`config.mk`:
```
export PLATFORM = ihp-sg13g2
export DESIGN_NAME = div_recombine
export DESIGN_NICKNAME = d
export VERILOG_FILES = /design/src/rtl/div_pkg.sv /design/src/rtl/div_recombine.sv
export SDC_FILE = /design/constraint.sdc
export NUM_CORES = 1
export LEC_CHECK = 0
export ABC_AREA = 1
export BUFFER_PORTS_ARGS = -buffer_cell sg13g2_buf_2
export CORE_MARGIN = 24
export CORE_UTILIZATION = 63
export DETAILED_ROUTE_END_ITERATION = 8
export PLACE_DENSITY = 0.85
export REMOVE_ABC_BUFFERS = 1
export SLEW_MARGIN = 20
export SYNTH_ARGS = -nofsm -noshare
export SYNTH_HDL_FRONTEND = slang
export SYNTH_SLANG_ARGS = --single-unit
```
`constraint.sdc`:
```
create_clock -name clk -period 5 [get_ports clk]
set_clock_uncertainty 0.05 [all_clocks]
set_input_delay 0.5 -clock clk [delete_from_list [all_inputs] [get_ports clk]]
set_output_delay 0.5 -clock clk [all_outputs]
set_load 0.01 [all_outputs]
```
`src/rtl/div_pkg.sv`:
```
`default_nettype none
// ============================================================================
//  Module      : div_pkg
//  Description : Shared definitions for the non-restoring divider and its
//                recombination (quotient*divisor+remainder) checker: FSM
//                state encoding, default operand widths, counter width.
//  Revision    : 1.0 - initial release
// ============================================================================
package div_pkg;

  // Default dividend/quotient and divisor/remainder widths
  localparam int c_DVD_W = 32;
  localparam int c_DVS_W = 16;

  // Iteration counter must reach DVS_W, hence one bit beyond the index width
  function automatic int cnt_width(input int dvs_w);
    return $clog2(dvs_w) + 1;
  endfunction

  localparam int c_CNT_W = cnt_width(c_DVS_W);

  // Three-state sequencer shared with the divider
  typedef enum logic [1:0] {
    IDLE = 2'd0,
    RUN  = 2'd1,
    FIN  = 2'd2
  } div_state_t;

endpackage
`default_nettype wire

```
`src/rtl/div_recombine.sv`:
```
`default_nettype none
// ============================================================================
//  Module      : div_recombine
//  Description : Sequential shift-add rebuild of dividend = quotient*divisor
//                (+ remainder when mode=0), one divisor bit per cycle, with
//                the divider's valid_in/busy/valid_out handshake. ovf flags a
//                sum wider than DVD_W. Optional macro RECOMB_CHECK_EN enables
//                the remainder>=divisor check on rem_err; otherwise rem_err
//                is tied low.
//  Revision    : 1.0 - initial release
// ============================================================================
module div_recombine
  import div_pkg::*;
#(
  parameter int DVD_W = c_DVD_W,
  parameter int DVS_W = c_DVS_W
) (
  input  logic             clk,
  input  logic             reset,
  input  logic             valid_in,
  input  logic             mode,
  input  logic [DVD_W-1:0] quotient,
  input  logic [DVS_W-1:0] divisor,
  input  logic [DVS_W-1:0] remainder,
  output logic             busy,
  output logic             valid_out,
  output logic [DVD_W-1:0] result,
  output logic             ovf,
  output logic             rem_err
);

  // Accumulator holds the full product plus addend carry: never truncates
  localparam int c_ACC_W = DVD_W + DVS_W + 1;
  localparam int c_CNT_W = cnt_width(DVS_W);
  localparam int c_IDX_W = c_CNT_W - 1;
  localparam logic [c_CNT_W-1:0] c_LAST = c_CNT_W'(DVS_W - 1);

  div_state_t           r_state;
  div_state_t           w_state_nxt;
  logic [c_CNT_W-1:0]   r_cnt;
  logic [DVD_W-1:0]     r_q;
  logic [DVS_W-1:0]     r_d;
  logic [DVS_W-1:0]     r_r;
  logic                 r_mode;
  logic [c_ACC_W-1:0]   r_acc;
  logic                 r_busy;
  logic                 r_valid_out;
  logic [DVD_W-1:0]     r_result;
  logic                 r_ovf;

  logic [c_IDX_W-1:0]   w_idx;
  logic [c_ACC_W-1:0]   w_shifted;
  logic [c_ACC_W-1:0]   w_sum;

  assign w_idx     = r_cnt[c_IDX_W-1:0];
  assign w_shifted = c_ACC_W'(r_q) << r_cnt;
  assign w_sum     = r_acc + (r_mode ? '0 : c_ACC_W'(r_r));

  // State register
  always_ff @(posedge clk or negedge reset) begin
    if (!reset) r_state <= IDLE;
    else        r_state <= w_state_nxt;
  end

  // Next-state decode: accept in IDLE, leave RUN after the last divisor bit
  always_comb begin
    w_state_nxt = r_state;
    case (r_state)
      IDLE:    if (valid_in) w_state_nxt = RUN;
      RUN:     if (r_cnt == c_LAST) w_state_nxt = FIN;
      FIN:     w_state_nxt = IDLE;
      default: w_state_nxt = IDLE;
    endcase
  end

  // Operand capture, shift-add iteration and result registration
  always_ff @(posedge clk or negedge reset) begin
    if (!reset) begin
      r_cnt       <= '0;
      r_q         <= '0;
      r_d         <= '0;
      r_r         <= '0;
      r_mode      <= 1'b0;
      r_acc       <= '0;
      r_busy      <= 1'b0;
      r_valid_out <= 1'b0;
      r_result    <= '0;
      r_ovf       <= 1'b0;
    end else begin
      case (r_state)
        IDLE: begin
          r_valid_out <= 1'b0;
          if (valid_in) begin
            r_q    <= quotient;
            r_d    <= divisor;
            r_r    <= remainder;
            r_mode <= mode;
            r_acc  <= '0;
            r_cnt  <= '0;
            r_busy <= 1'b1;
          end
        end
        RUN: begin
          if (r_d[w_idx]) r_acc <= r_acc + w_shifted;
          r_cnt <= r_cnt + 1'b1;
        end
        FIN: begin
          r_result    <= w_sum[DVD_W-1:0];
          r_ovf       <= |w_sum[c_ACC_W-1:DVD_W];
          r_valid_out <= 1'b1;
          r_busy      <= 1'b0;
        end
        default: begin
          r_valid_out <= 1'b0;
          r_busy      <= 1'b0;
        end
      endcase
    end
  end

`ifdef RECOMB_CHECK_EN
  logic r_rem_err;

  // Remainder sanity flag, registered alongside the result
  always_ff @(posedge clk or negedge reset) begin
    if (!reset)              r_rem_err <= 1'b0;
    else if (r_state == FIN) r_rem_err <= (r_r >= r_d);
  end

  assign rem_err = r_rem_err;
`else
  assign rem_err = 1'b0;
`endif

  assign busy      = r_busy;
  assign valid_out = r_valid_out;
  assign result    = r_result;
  assign ovf       = r_ovf;

endmodule
`default_nettype wire

```
==> results of run 1 <==
==> Yosys cell counts (3+ instances only) <==
library cell	instances	area (um^2)
a21o_1	19	241
inv_4	3	32.7
buf_8	12	283
inv_2	7	50.8
nor2_2	6	65.3
xor2_1	3	43.5
nor4_1	3	32.7
nor3_1	22	200
nand3_1	82	744
nand3b_1	4	50.8
o21ai_1	247	2240
nand4_1	5	54.4
a22oi_1	4	43.4
a21oi_2	3	43.5
a221oi_1	4	58.1
nor2_1	166	1200
dfrbpq_1	156	7640
nand2b_1	58	526
nand2_2	23	250
and2_1	12	109
buf_2	3	27.2
nor3_2	4	65.3
a21oi_1	144	1310
nor2b_1	12	109
inv_1	202	1100
nand2_1	346	2510
buf_1	55	399
buf_4	4	58.1
mux2_1	37	671
xnor2_1	39	566
==> registers in the layout (all words and copies together) (netlist names) <==
register	flops
r_mode	1
r_acc	49
busy	1
ovf	1
valid_out	1
r_d	16
r_q	32
r_r	16
r_cnt	5
result	32
r_state	2
==> cells by family after synthesis <==
logic type | after synthesis
buffers and inverters | 288
flip-flops | 156
AND/OR/NAND/NOR | 744
multiplexers | 37
XOR/XNOR | 42
AO/OA/AOI/OAI | 422
other | 1
==> metal layers <==
| metal | vias to the layer above | global-route usage, % | wire length, um | share of wire (%) |
|---|---|---|---|---|
| Metal2 | 5247 | 28.7 | 22400 | 52 |
| Metal1 | 6002 | - | - | - |
| Metal5 | - | 0 | 50 | 0.11 |
| Metal3 | 509 | 16.4 | 18100 | 42 |
| Metal4 | 6 | 0.193 | 2970 | 6.8 |
==> cell type report <==
cell class | instances | area (um^2)
sequential | 156 | 7640
fill | 1590 | 8870
inverter | 213 | 1200
timing repair buffer | 225 | 1820
tie | 1 | 7.26
multi-input combinational | 1245 | 11200
clock buffer | 49 | 1500
clock inverter | 4 | 21.8
==> critical path, delay by kind of cell (launching register included) <==
| kind | cells | cell delay (ns) |
|---|---|---|
| buffers and inverters | 2 | 0.23 |
| and+or+nand+nor | 23 | 2.81 |
| DFF | 1 | 0.23 |
| AOI/OAI and AO/OA | 5 | 0.66 |
==> how the worst max path moves through the flow <==
stage	startpoint	to	slack, ns	cells past startpoint
floorplan	valid_in	r_acc[16]	-1.17	6
finish	r_mode	ovf	0.90	30
global route	r_mode	ovf	0.44	30
detailed placement	r_mode	ovf	0.96	30
CTS	r_mode	ovf	0.89	30
global placement	r_mode	ovf	1.11	31
==> metrics by stage <==
stage          hold WS, ns  cell area, um^2  cells  utilization [%]  worst slack (ns)
6_report             0.246            23400   1893             72.5             0.899
5_1_grt              0.221            23400   1893             72.5             0.438
4_1_cts              0.214            23400   1893             72.5             0.889
3_5_place_dp         0.239            21800   1840             67.7             0.960
3_3_place_gp         0.234            21800   1840             67.7              1.11
2_1_floorplan        0.230            20000   1615                -             -1.17
==> load_flow_metrics.sql, run 1 <==
INSERT INTO impl_metrics (metric_group, metric, value, unit) VALUES
('final_layout', 'flow.area_growth_from_synthesis', '12.2', '%'),
('clocking', 'path_clk_slew', '0.03', 'ns'),
('final_layout', 'most_common_cell_after_layout_fill_and_taps_aside', 'nand2_1', ''),
('placed_design', 'gpl.final_weighted_congestion', '0.533', ''),
('timing', 'rsz0062_at_grt', 'no', ''),
('yosys', 'synthSimpleGateAreaFrac', '28.5', '%'),
('run', 'maxcap_viol_count', '0', ''),
('timing', 'timing.final.crit_share', '82.0', '%'),
('grt', 'grtUsageTotal', '11.0', '%'),
('final_layout', 'num_antenna_cells', '0', ''),
('floorplanning', 'num_io_pins', '104', ''),
('final_layout', 'design.final.nets', '1959', ''),
('final_layout', 'top_library_cells_by_usage_in_the_layout_fill_and_taps_aside', 'nand2_1, o21ai_1, inv_1', ''),
('grt', 'grt_overflow', '0', ''),
('floorplanning', 'taps', '0', ''),
('yosys', 'synth_comb_area_leader', 'simple AND/OR/NAND/NOR gates', ''),
('drt', 'wire_length_after_detailed_routing', '43500', 'um'),
('timing', 'fin_tns_setup', '0', 'ns'),
('placed_design', 'port_buffers', '102', ''),
('timing', 'finalHoldViolations', '0', ''),
('run_status', 'violations', 'fanout limit', ''),
('worst_setup_path', 'rr_endpoint', 'ovf', ''),
('clocking', 'cts_root_buffer', 'buf_8', ''),
('worst_setup_path', 'crit_path_end_kind', 'flip-flop', ''),
('floorplanning', 'initial_core_util', '64.6', '%'),
('drt', 'route.antenna.remaining_nets', '0', ''),
('drt', 'viasPerCell', '6.21', ''),
('timing', 'tightest_slew', '0.564', 'ns'),
('worst_setup_path', 'setup_crit_start_kind', 'flip-flop', ''),
('min_path', 'number_of_stages_on_the_worst_hold_path', '3', ''),
('worst_setup_path', 'critPathMostFrequentCell', 'nand2_2', ''),
('timing', 'maxSlewViolCount', '0', ''),
('worst_setup_path', 'crit_type', 'flip-flop to flip-flop', ''),
('yosys', 'synthMuxAreaShare', '3.22', '%'),
('clocking', 'tritoncts', 'built', ''),
('placed_design', 'place_hpwl', '34600', 'um'),
('clocking', 'cts-htree-levels', '5', ''),
('worst_setup_path', 'rrSetupSlack', '0.90', 'ns'),
('run_status', 'outcome', 'finished, violations left', ''),
('final_layout', 'final_layout_size_suffix_gt1_share', '10.5', '%'),
('yosys', 'synthesis.yosys.warnings', '1', ''),
('yosys', 'synth_sequential_area_ratio', '36.7', '%'),
('yosys', 'postSynthCellCount', '1690', ''),
('timing', 'period_needed', '4.10', 'ns'),
('yosys', 'synth_compound_gate_area_share', '19.0', '%'),
('worst_setup_path', 'worst_r2r_path_depth', '30', ''),
('grt', 'wire_length_of_the_first_global_routing_pass', '69500', 'um'),
('floorplanning', 'chipWidth', '230', 'um'),
('drt', 'remaining_drc_errors', '0', ''),
('min_path', 'holdPathEnd', 'r_q[25]', ''),
('clocking', 'cts_made_buffers', '49', ''),
('grt', 'antenna_found_initial', '0', ''),
('min_path', 'min_from', 'quotient[25]', ''),
('yosys', 'synth.ff_latch_count', '156', ''),
('drt', 'routed_wire_length_per_instance', '23.0', 'um'),
('grt', 'grt_max_degree', '17', ''),
('timing', 'maxSlewHeadroom', '77.5', '%'),
('worst_setup_path', 'cp_max_delay_cell', 'nand4_1', ''),
('yosys', 'syn-cell-area', '20800', 'um^2'),
('yosys', 'yosysUniqueCellTypes', '35', ''),
('worst_setup_path', 'worstPathRequired', '5.20', 'ns'),
('yosys', 'yosys_most_used_dff', 'dfrbpq_1', ''),
('worst_setup_path', 'worst_path_max_stage_delay', '0.30', 'ns'),
('floorplanning', 'floorplan.die.height', '230', 'um'),
('timing', 'drv_fanout', '1', ''),
('worst_setup_path', 'crit-reg2reg-launch', 'r_mode', ''),
('clocking', 'cts.sinks', '156', ''),
('min_path', 'hp-class', 'primary input to flip-flop', ''),
('timing', 'max_freq', '0.244', 'GHz'),
('worst_setup_path', 'cp_max_fo', '7', ''),
('clocking', 'post_cts_resize_count', '0', '');
Power of run 1 is not shown: default switching activity piles up to over one toggle a cycle in this logic, so the estimate is an artifact.
==> inputs of run 2 (changes only) <==
--- a/config.mk
+++ b/config.mk
@@ -8,9 +8,9 @@
 export ABC_AREA = 1
 export BUFFER_PORTS_ARGS = -buffer_cell sg13g2_buf_2
 export CORE_MARGIN = 24
-export CORE_UTILIZATION = 63
+export CORE_UTILIZATION = 61
 export DETAILED_ROUTE_END_ITERATION = 8
-export PLACE_DENSITY = 0.85
+export PLACE_DENSITY = 0.82
 export REMOVE_ABC_BUFFERS = 1
 export SLEW_MARGIN = 20
 export SYNTH_ARGS = -nofsm -noshare
==> constraint.sdc (replaced) <==
create_clock -name clk -period 4 [get_ports clk]
set_clock_uncertainty 0.05 [all_clocks]
set_input_delay 0.4 -clock clk [delete_from_list [all_inputs] [get_ports clk]]
set_output_delay 0.4 -clock clk [all_outputs]
set_load 0.01 [all_outputs]
==> run 2 against run 1 <==
The flow still finishes with violations (fanout limit). Largest cell class unchanged. First-iteration DRC count down 32%. Fmax up 13%. Core utilization down 2.4 points.
==> load_flow_metrics.sql, run 2 (synthesized netlist as in run 1, its figures left out) <==
INSERT INTO impl_metrics (metric_group, metric, value, unit) VALUES
('floorplanning', 'die_area', '54200', 'um^2'),
('final_layout', 'design.final.nets', '1963', ''),
('run_status', 'outcome', 'finished, violations left', ''),
('run', 'maxcap_viol_count', '0', ''),
('min_path', 'number_of_stages_on_the_worst_hold_path', '3', ''),
('placed_design', 'dpl_cell_area', '21800', 'um^2'),
('timing', 'tightest_slew', '0.357', 'ns'),
('placed_design', 'gpl.final_weighted_congestion', '0.541', ''),
('final_layout', 'num_antenna_cells', '0', ''),
('grt', 'antenna_found_initial', '0', ''),
('timing', 'finalHoldViolations', '0', ''),
('worst_setup_path', 'setup_crit_start_kind', 'flip-flop', ''),
('floorplanning', 'floorplan.die.height', '233', 'um'),
('floorplanning', 'floorplan.core_area', '33400', 'um^2'),
('timing', 'setup_viol', '0', ''),
('floorplanning', 'floorplan.rows', '48', ''),
('floorplanning', 'initial_core_util', '62.3', '%'),
('worst_setup_path', 'cp.buffers_inverters', '2', ''),
('worst_setup_path', 'crit_type', 'flip-flop to flip-flop', ''),
('grt', 'wire_length_of_the_first_global_routing_pass', '67100', 'um'),
('run_status', 'violations', 'fanout limit', ''),
('grt', 'grt_max_degree', '17', ''),
('grt', 'first_global_vias', '10900', ''),
('final_layout', 'final_layout_size_suffix_gt1_share', '11.3', '%'),
('worst_setup_path', 'crit_arrival', '3.84', 'ns'),
('grt', 'grt_overflow', '0', ''),
('clocking', 'insertion_delay', '0.38', 'ns'),
('worst_setup_path', 'path_delay_family', 'simple AND/OR/NAND/NOR gates', ''),
('worst_setup_path', 'worst_r2r_path_depth', '31', ''),
('final_layout', 'top_library_cells_by_usage_in_the_layout_fill_and_taps_aside', 'nand2_1, o21ai_1, inv_1', ''),
('worst_setup_path', 'cp_max_fo', '8', ''),
('worst_setup_path', 'critPathMostFrequentCell', 'nand2_2', ''),
('timing', 'drv_fanout', '1', ''),
('clocking', 'cts_root_buffer', 'buf_8', ''),
('floorplanning', 'num_io_pins', '104', ''),
('floorplanning', 'chipWidth', '233', 'um'),
('min_path', 'hp-class', 'primary input to flip-flop', ''),
('floorplanning', 'taps', '0', ''),
('timing', 'maxSlewViolCount', '0', ''),
('final_layout', 'flow.area_growth_from_synthesis', '12.6', '%'),
('drt', 'vias', '11500', ''),
('clocking', 'cts.sinks', '156', ''),
('drt', 'wire_length_after_detailed_routing', '42700', 'um'),
('clocking', 'tritoncts', 'built', ''),
('clocking', 'cts_made_buffers', '49', ''),
('drt', 'drt_pre_antenna_iters', '5', ''),
('final_layout', 'largest_register_ff_count', '49', ''),
('worst_setup_path', 'worst_path_max_stage_delay', '0.28', 'ns'),
('worst_setup_path', 'crit_path_end_kind', 'flip-flop', ''),
('drt', 'viasPerCell', '6.08', ''),
('clocking', 'holdBufCountCts', '0', ''),
('clocking', 'cts_buffer_depth', '3', ''),
('clocking', 'path_clk_slew', '0.03', 'ns'),
('final_layout', 'finish.instance_area', '23400', 'um^2'),
('timing', 'maxSlewHeadroom', '85.8', '%'),
('final_layout', 'register_ranked_first_by_flip_flop_count', 'r_acc', ''),
('clocking', 'cts-htree-levels', '5', ''),
('drt', 'first_iter_violations', '618', ''),
('drt', 'route.antenna.remaining_nets', '0', ''),
('timing', 'max_freq', '0.274', 'GHz'),
('timing', 'period_needed', '3.64', 'ns'),
('placed_design', 'port_buffers', '102', ''),
('worst_setup_path', 'worstPathRequired', '4.20', 'ns'),
('drt', 'remaining_drc_errors', '0', ''),
('final_layout', 'most_common_cell_after_layout_fill_and_taps_aside', 'nand2_1', ''),
('grt', 'grtUsageTotal', '10.3', '%'),
('timing', 'timing.final.crit_share', '91.1', '%'),
('worst_setup_path', 'crit_cells', '31', ''),
('drt', 'routed_wire_length_per_instance', '22.5', 'um'),
('placed_design', 'place_hpwl', '34000', 'um'),
('worst_setup_path', 'cp_max_delay_cell', 'dfrbpq_1', '');
==> run 2: layout make-up <==
class	count	area [um^2]
multi-input cells	1245	11200
fillers	1688	10000
flip-flops and latches	156	7640
repair buffers	229	1880
clock buffers	49	1500
inverters	213	1200
clock inverters	4	21.8
tie cells	1	7.26
==> run 2: per-layer routing <==
layer	GRT usage [%]	routed length (um)	up-vias
Metal1	-	-	6008
Metal2	26.2	22600	5186
Metal3	15.8	18200	332
Metal4	0.136	1780	4
Metal5	0.0382	84	-
==> run 2: tightest hold or removal path: stages <==
cell,delay [ns]
buf_2,0.06
nand2_1,0.03
o21ai_1,0.04
==> run 2: stage by stage <==
step / setup WS, ns / setup TNS, ns / util, % / hold slack [ns] / cells
5_1_grt: -0.00369 / -0.00369 / 70.1 / 0.0772 / 1897
2_1_floorplan: -2.07 / -129.55 / - / 0.230 / 1615
4_1_cts: 0.105 / 0 / 69.8 / 0.108 / 1889
3_5_place_dp: 0.178 / 0 / 65.2 / 0.236 / 1836
6_report: 0.357 / 0 / 70.1 / 0.131 / 1897
3_3_place_gp: 0.338 / 0 / 65.2 / 0.233 / 1836
==> run 2: path summary, 6_finish.rpt <==
path	from	endpoint	slack, ns
max in group asynchronous	reset	result[3]	2.63
min	quotient[18]	r_q[18]	0.13
max reg2reg	r_mode	ovf	0.36
min reg2reg	result[28]	result[28]	0.24
min in group asynchronous	reset	result[25]	0.25
max	r_mode	ovf	0.36
==> run 2: what timing repair did <==
item	4_1_cts	5_1_grt
setup endpoints to repair	0	10
setup buffers	0	8
gates resized for setup	0	13
Power of run 2 is left out for the same reason.
==> inputs of run 3 (changes only) <==
--- a/config.mk
+++ b/config.mk
@@ -5,12 +5,11 @@
 export SDC_FILE = /design/constraint.sdc
 export NUM_CORES = 1
 export LEC_CHECK = 0
-export ABC_AREA = 1
 export BUFFER_PORTS_ARGS = -buffer_cell sg13g2_buf_2
 export CORE_MARGIN = 24
-export CORE_UTILIZATION = 61
+export CORE_UTILIZATION = 63
 export DETAILED_ROUTE_END_ITERATION = 8
-export PLACE_DENSITY = 0.82
+export PLACE_DENSITY = 0.83
 export REMOVE_ABC_BUFFERS = 1
 export SLEW_MARGIN = 20
 export SYNTH_ARGS = -nofsm -noshare
==> run 3 against run 2 <==
The flow still finishes with violations (fanout limit). Area after synthesis increased by 23%. Design area grew 14%. Die area grew 15%. Global-route usage rose by 0.50 points. Critical endpoint is now r_acc[48].
==> load_flow_metrics.sql, run 3 <==
INSERT INTO impl_metrics (metric_group, metric, value, unit) VALUES
('run_status', 'outcome', 'finished, violations left', ''),
('run_status', 'violations', 'fanout limit', ''),
('yosys', 'synth_sequential_area_ratio', '29.9', '%'),
('grt', 'grt_overflow', '0', ''),
('yosys', 'synthesis.yosys.warnings', '1', ''),
('final_layout', 'final_layout_size_suffix_gt1_share', '13.3', '%'),
('timing', 'timing.final.crit_share', '95.4', '%'),
('yosys', 'synth_top_area_share', '29.9', '%'),
('worst_setup_path', 'rrSetupSlack', '0.19', 'ns'),
('drt', 'first_iter_violations', '1027', ''),
('worst_setup_path', 'path_delay_family', 'compound AO/OA/AOI/OAI gates', ''),
('timing', 'maxSlewViolCount', '0', ''),
('grt', 'antenna_found_initial', '0', ''),
('min_path', 'number_of_stages_on_the_worst_hold_path', '3', ''),
('floorplanning', 'floorplan.core_area', '39500', 'um^2'),
('worst_setup_path', 'setup_crit_start_kind', 'flip-flop', ''),
('final_layout', 'most_common_cell_after_layout_fill_and_taps_aside', 'o21ai_1', ''),
('final_layout', 'num_antenna_cells', '0', ''),
('timing', 'rsz0062_at_grt', 'yes', ''),
('clocking', 'path_clk_slew', '0.03', 'ns'),
('drt', 'drt_pre_antenna_iters', '5', ''),
('run', 'maxcap_viol_count', '0', ''),
('drt', 'metal2_length', '25300', 'um'),
('yosys', 'post-synth-top-count-cell', 'o21ai_1', ''),
('floorplanning', 'die_area', '62200', 'um^2'),
('drt', 'route.antenna.remaining_nets', '0', ''),
('timing', 'max_freq', '0.262', 'GHz'),
('yosys', 'synth.top_cells.by_area', 'dfrbpq_1, mux2_1, o21ai_1', ''),
('final_layout', 'design.final.nets', '1906', ''),
('worst_setup_path', 'worstPathRequired', '4.21', 'ns'),
('clocking', 'cts-htree-levels', '5', ''),
('worst_setup_path', 'crit_path_end_kind', 'flip-flop', ''),
('final_layout', 'finish.instance_area', '26700', 'um^2'),
('yosys', 'synth_area_per_cell', '14.7', 'um^2'),
('grt', 'grtUsageTotal', '10.8', '%'),
('worst_setup_path', 'startpoint', 'r_cnt[0]', ''),
('clocking', 'cts_made_buffers', '49', ''),
('clocking', 'tritoncts', 'built', ''),
('timing', 'setup_viol', '0', ''),
('worst_setup_path', 'cp.buffers_inverters', '4', ''),
('yosys', 'synth_top_cells_by_count', 'o21ai_1, nand2_1, dfrbpq_1', ''),
('drt', 'detailroute.wirelength.metal4', '3470', 'um'),
('final_layout', 'register_ranked_first_by_flip_flop_count', 'r_acc', ''),
('timing', 'finalHoldViolations', '0', ''),
('floorplanning', 'num_io_pins', '104', ''),
('grt', 'grt_max_degree', '17', ''),
('worst_setup_path', 'crit-reg2reg-launch', 'r_cnt[0]', ''),
('floorplanning', 'taps', '0', ''),
('timing', 'layout_setup_ws', '0.186', 'ns'),
('drt', 'remaining_drc_errors', '0', ''),
('worst_setup_path', 'worst_path_max_stage_delay', '0.27', 'ns'),
('yosys', 'synth.ff_latch_count', '156', ''),
('timing', 'maxSlewHeadroom', '74.4', '%'),
('worst_setup_path', 'cp_max_fo', '7', ''),
('placed_design', 'pre_cts_slack', '0.173', 'ns'),
('timing', 'tightest_slew', '0.642', 'ns'),
('clocking', 'cts.sinks', '156', ''),
('floorplanning', 'chipWidth', '249', 'um'),
('drt', 'viasPerCell', '6.95', ''),
('yosys', 'post-synth-top-area-cell', 'dfrbpq_1', ''),
('min_path', 'hp-class', 'primary input to flip-flop', ''),
('worst_setup_path', 'crit_type', 'flip-flop to flip-flop', ''),
('floorplanning', 'floorplan.rows', '52', ''),
('drt', 'dr_wl_metal3', '23200', 'um'),
('min_path', 'min_from', 'mode', ''),
('worst_setup_path', 'cp_max_delay_cell', 'mux4_1', ''),
('clocking', 'cts_root_buffer', 'buf_8', ''),
('placed_design', 'dpl_cell_area', '24700', 'um^2'),
('worst_setup_path', 'rr_endpoint', 'r_acc[48]', ''),
('placed_design', 'port_buffers', '102', ''),
('drt', 'routed_wire_length_per_instance', '28.3', 'um'),
('floorplanning', 'floorplan.die.height', '249', 'um'),
('worst_setup_path', 'crit_arrival', '4.02', 'ns'),
('final_layout', 'largest_register_ff_count', '49', ''),
('final_layout', 'fillerInstances', '1897', ''),
('clocking', 'cts_buffer_depth', '3', ''),
('drt', 'vias', '12800', ''),
('yosys', 'yosys_most_used_dff', 'dfrbpq_1', ''),
('floorplanning', 'initial_core_util', '64.6', '%'),
('grt', 'wire_length_of_the_first_global_routing_pass', '80900', 'um'),
('clocking', 'insertion_delay', '0.38', 'ns'),
('drt', 'wire_length_after_detailed_routing', '52100', 'um'),
('worst_setup_path', 'critPathMostFrequentCell', 'o21ai_1', ''),
('grt', 'first_global_vias', '12300', ''),
('timing', 'drv_fanout', '1', ''),
('final_layout', 'flow.area_growth_from_synthesis', '4.41', '%'),
('yosys', 'postSynthCellCount', '1734', ''),
('yosys', 'yosysUniqueCellTypes', '45', ''),
('worst_setup_path', 'worst_r2r_path_depth', '27', ''),
('placed_design', 'gpl.final_weighted_congestion', '0.528', ''),
('final_layout', 'top_library_cells_by_usage_in_the_layout_fill_and_taps_aside', 'o21ai_1, buf_1, nand2_1', ''),
('timing', 'period_needed', '3.81', 'ns'),
('placed_design', 'place_hpwl', '39900', 'um'),
('min_path', 'holdPathEnd', 'r_mode', ''),
('yosys', 'syn-cell-area', '25500', 'um^2');
## run 3: changes by cell type after synthesis, moves of 44 or more
| cell | delta |
|---|---|
| a22oi_1 | +53 |
| inv_1 | -127 |
| nand2_1 | -177 |
| nand3_1 | -44 |
| buf_1 | +87 |
| o21ai_1 | -60 |
| a21oi_1 | -62 |
| nor2_1 | -57 |
| xnor2_1 | +47 |
| mux2_1 | +73 |
## run 3: how the worst max path moves through the flow
stage / end / cells past startpoint
after floorplan: r_acc[48] / 23
after global placement: r_acc[48] / 27
after detailed placement: r_acc[48] / 27
after CTS: r_acc[48] / 27
after global routing: r_acc[48] / 27
final: r_acc[48] / 27
## run 3: worst min-delay path, stage by stage
cell	delay, ns
buf_2	0.06
nand2_1	0.04
o21ai_1	0.04
## run 3: repair_timing
item,in CTS,in global routing
setup buffers,0,40
gates resized for setup,0,25
setup endpoints to repair,0,6
endpoints found under the hold margin,0,0
hold buffers,0,0
## run 3: metal layers
layer	track usage (%)	vias up	part of all wire, %
Metal1	-	6275	-
Metal2	26.1	5902	49
Metal3	17.3	603	45
Metal4	0.614	16	6.7
Metal5	0.0279	-	0.29
## run 3: cells by family after synthesis
logic type      synth area share (%)
buf+inv                         13.4
compound gates                  16.0
mux                             14.6
other cells                   0.0284
flops                           29.9
xor+xnor                        6.42
simple gates                    19.6
## run 3: metrics by stage
stage	hold slack [ns]	TNS [ns]	utilization, %	cells
after floorplan	0.215	-2.42	-	1484
after global placement	0.220	0	62.6	1747
after detailed placement	0.226	0	62.6	1747
after CTS	0.118	0	66.5	1800
after global routing	0.120	-0.204	67.5	1840
final	0.144	0	67.5	1840
## run 3: cell type report
cell class,instances,area (um^2),area share (%)
inverters,83,470,1.76
clock inverters,4,21.8,0.0816
multi-input cells,1244,14500,54.4
clock buffers,49,1500,5.64
flip-flops and latches,156,7650,28.7
tie cells,1,7.26,0.0272
repair buffers,303,2500,9.38
Power of run 3 is left out for the same reason.
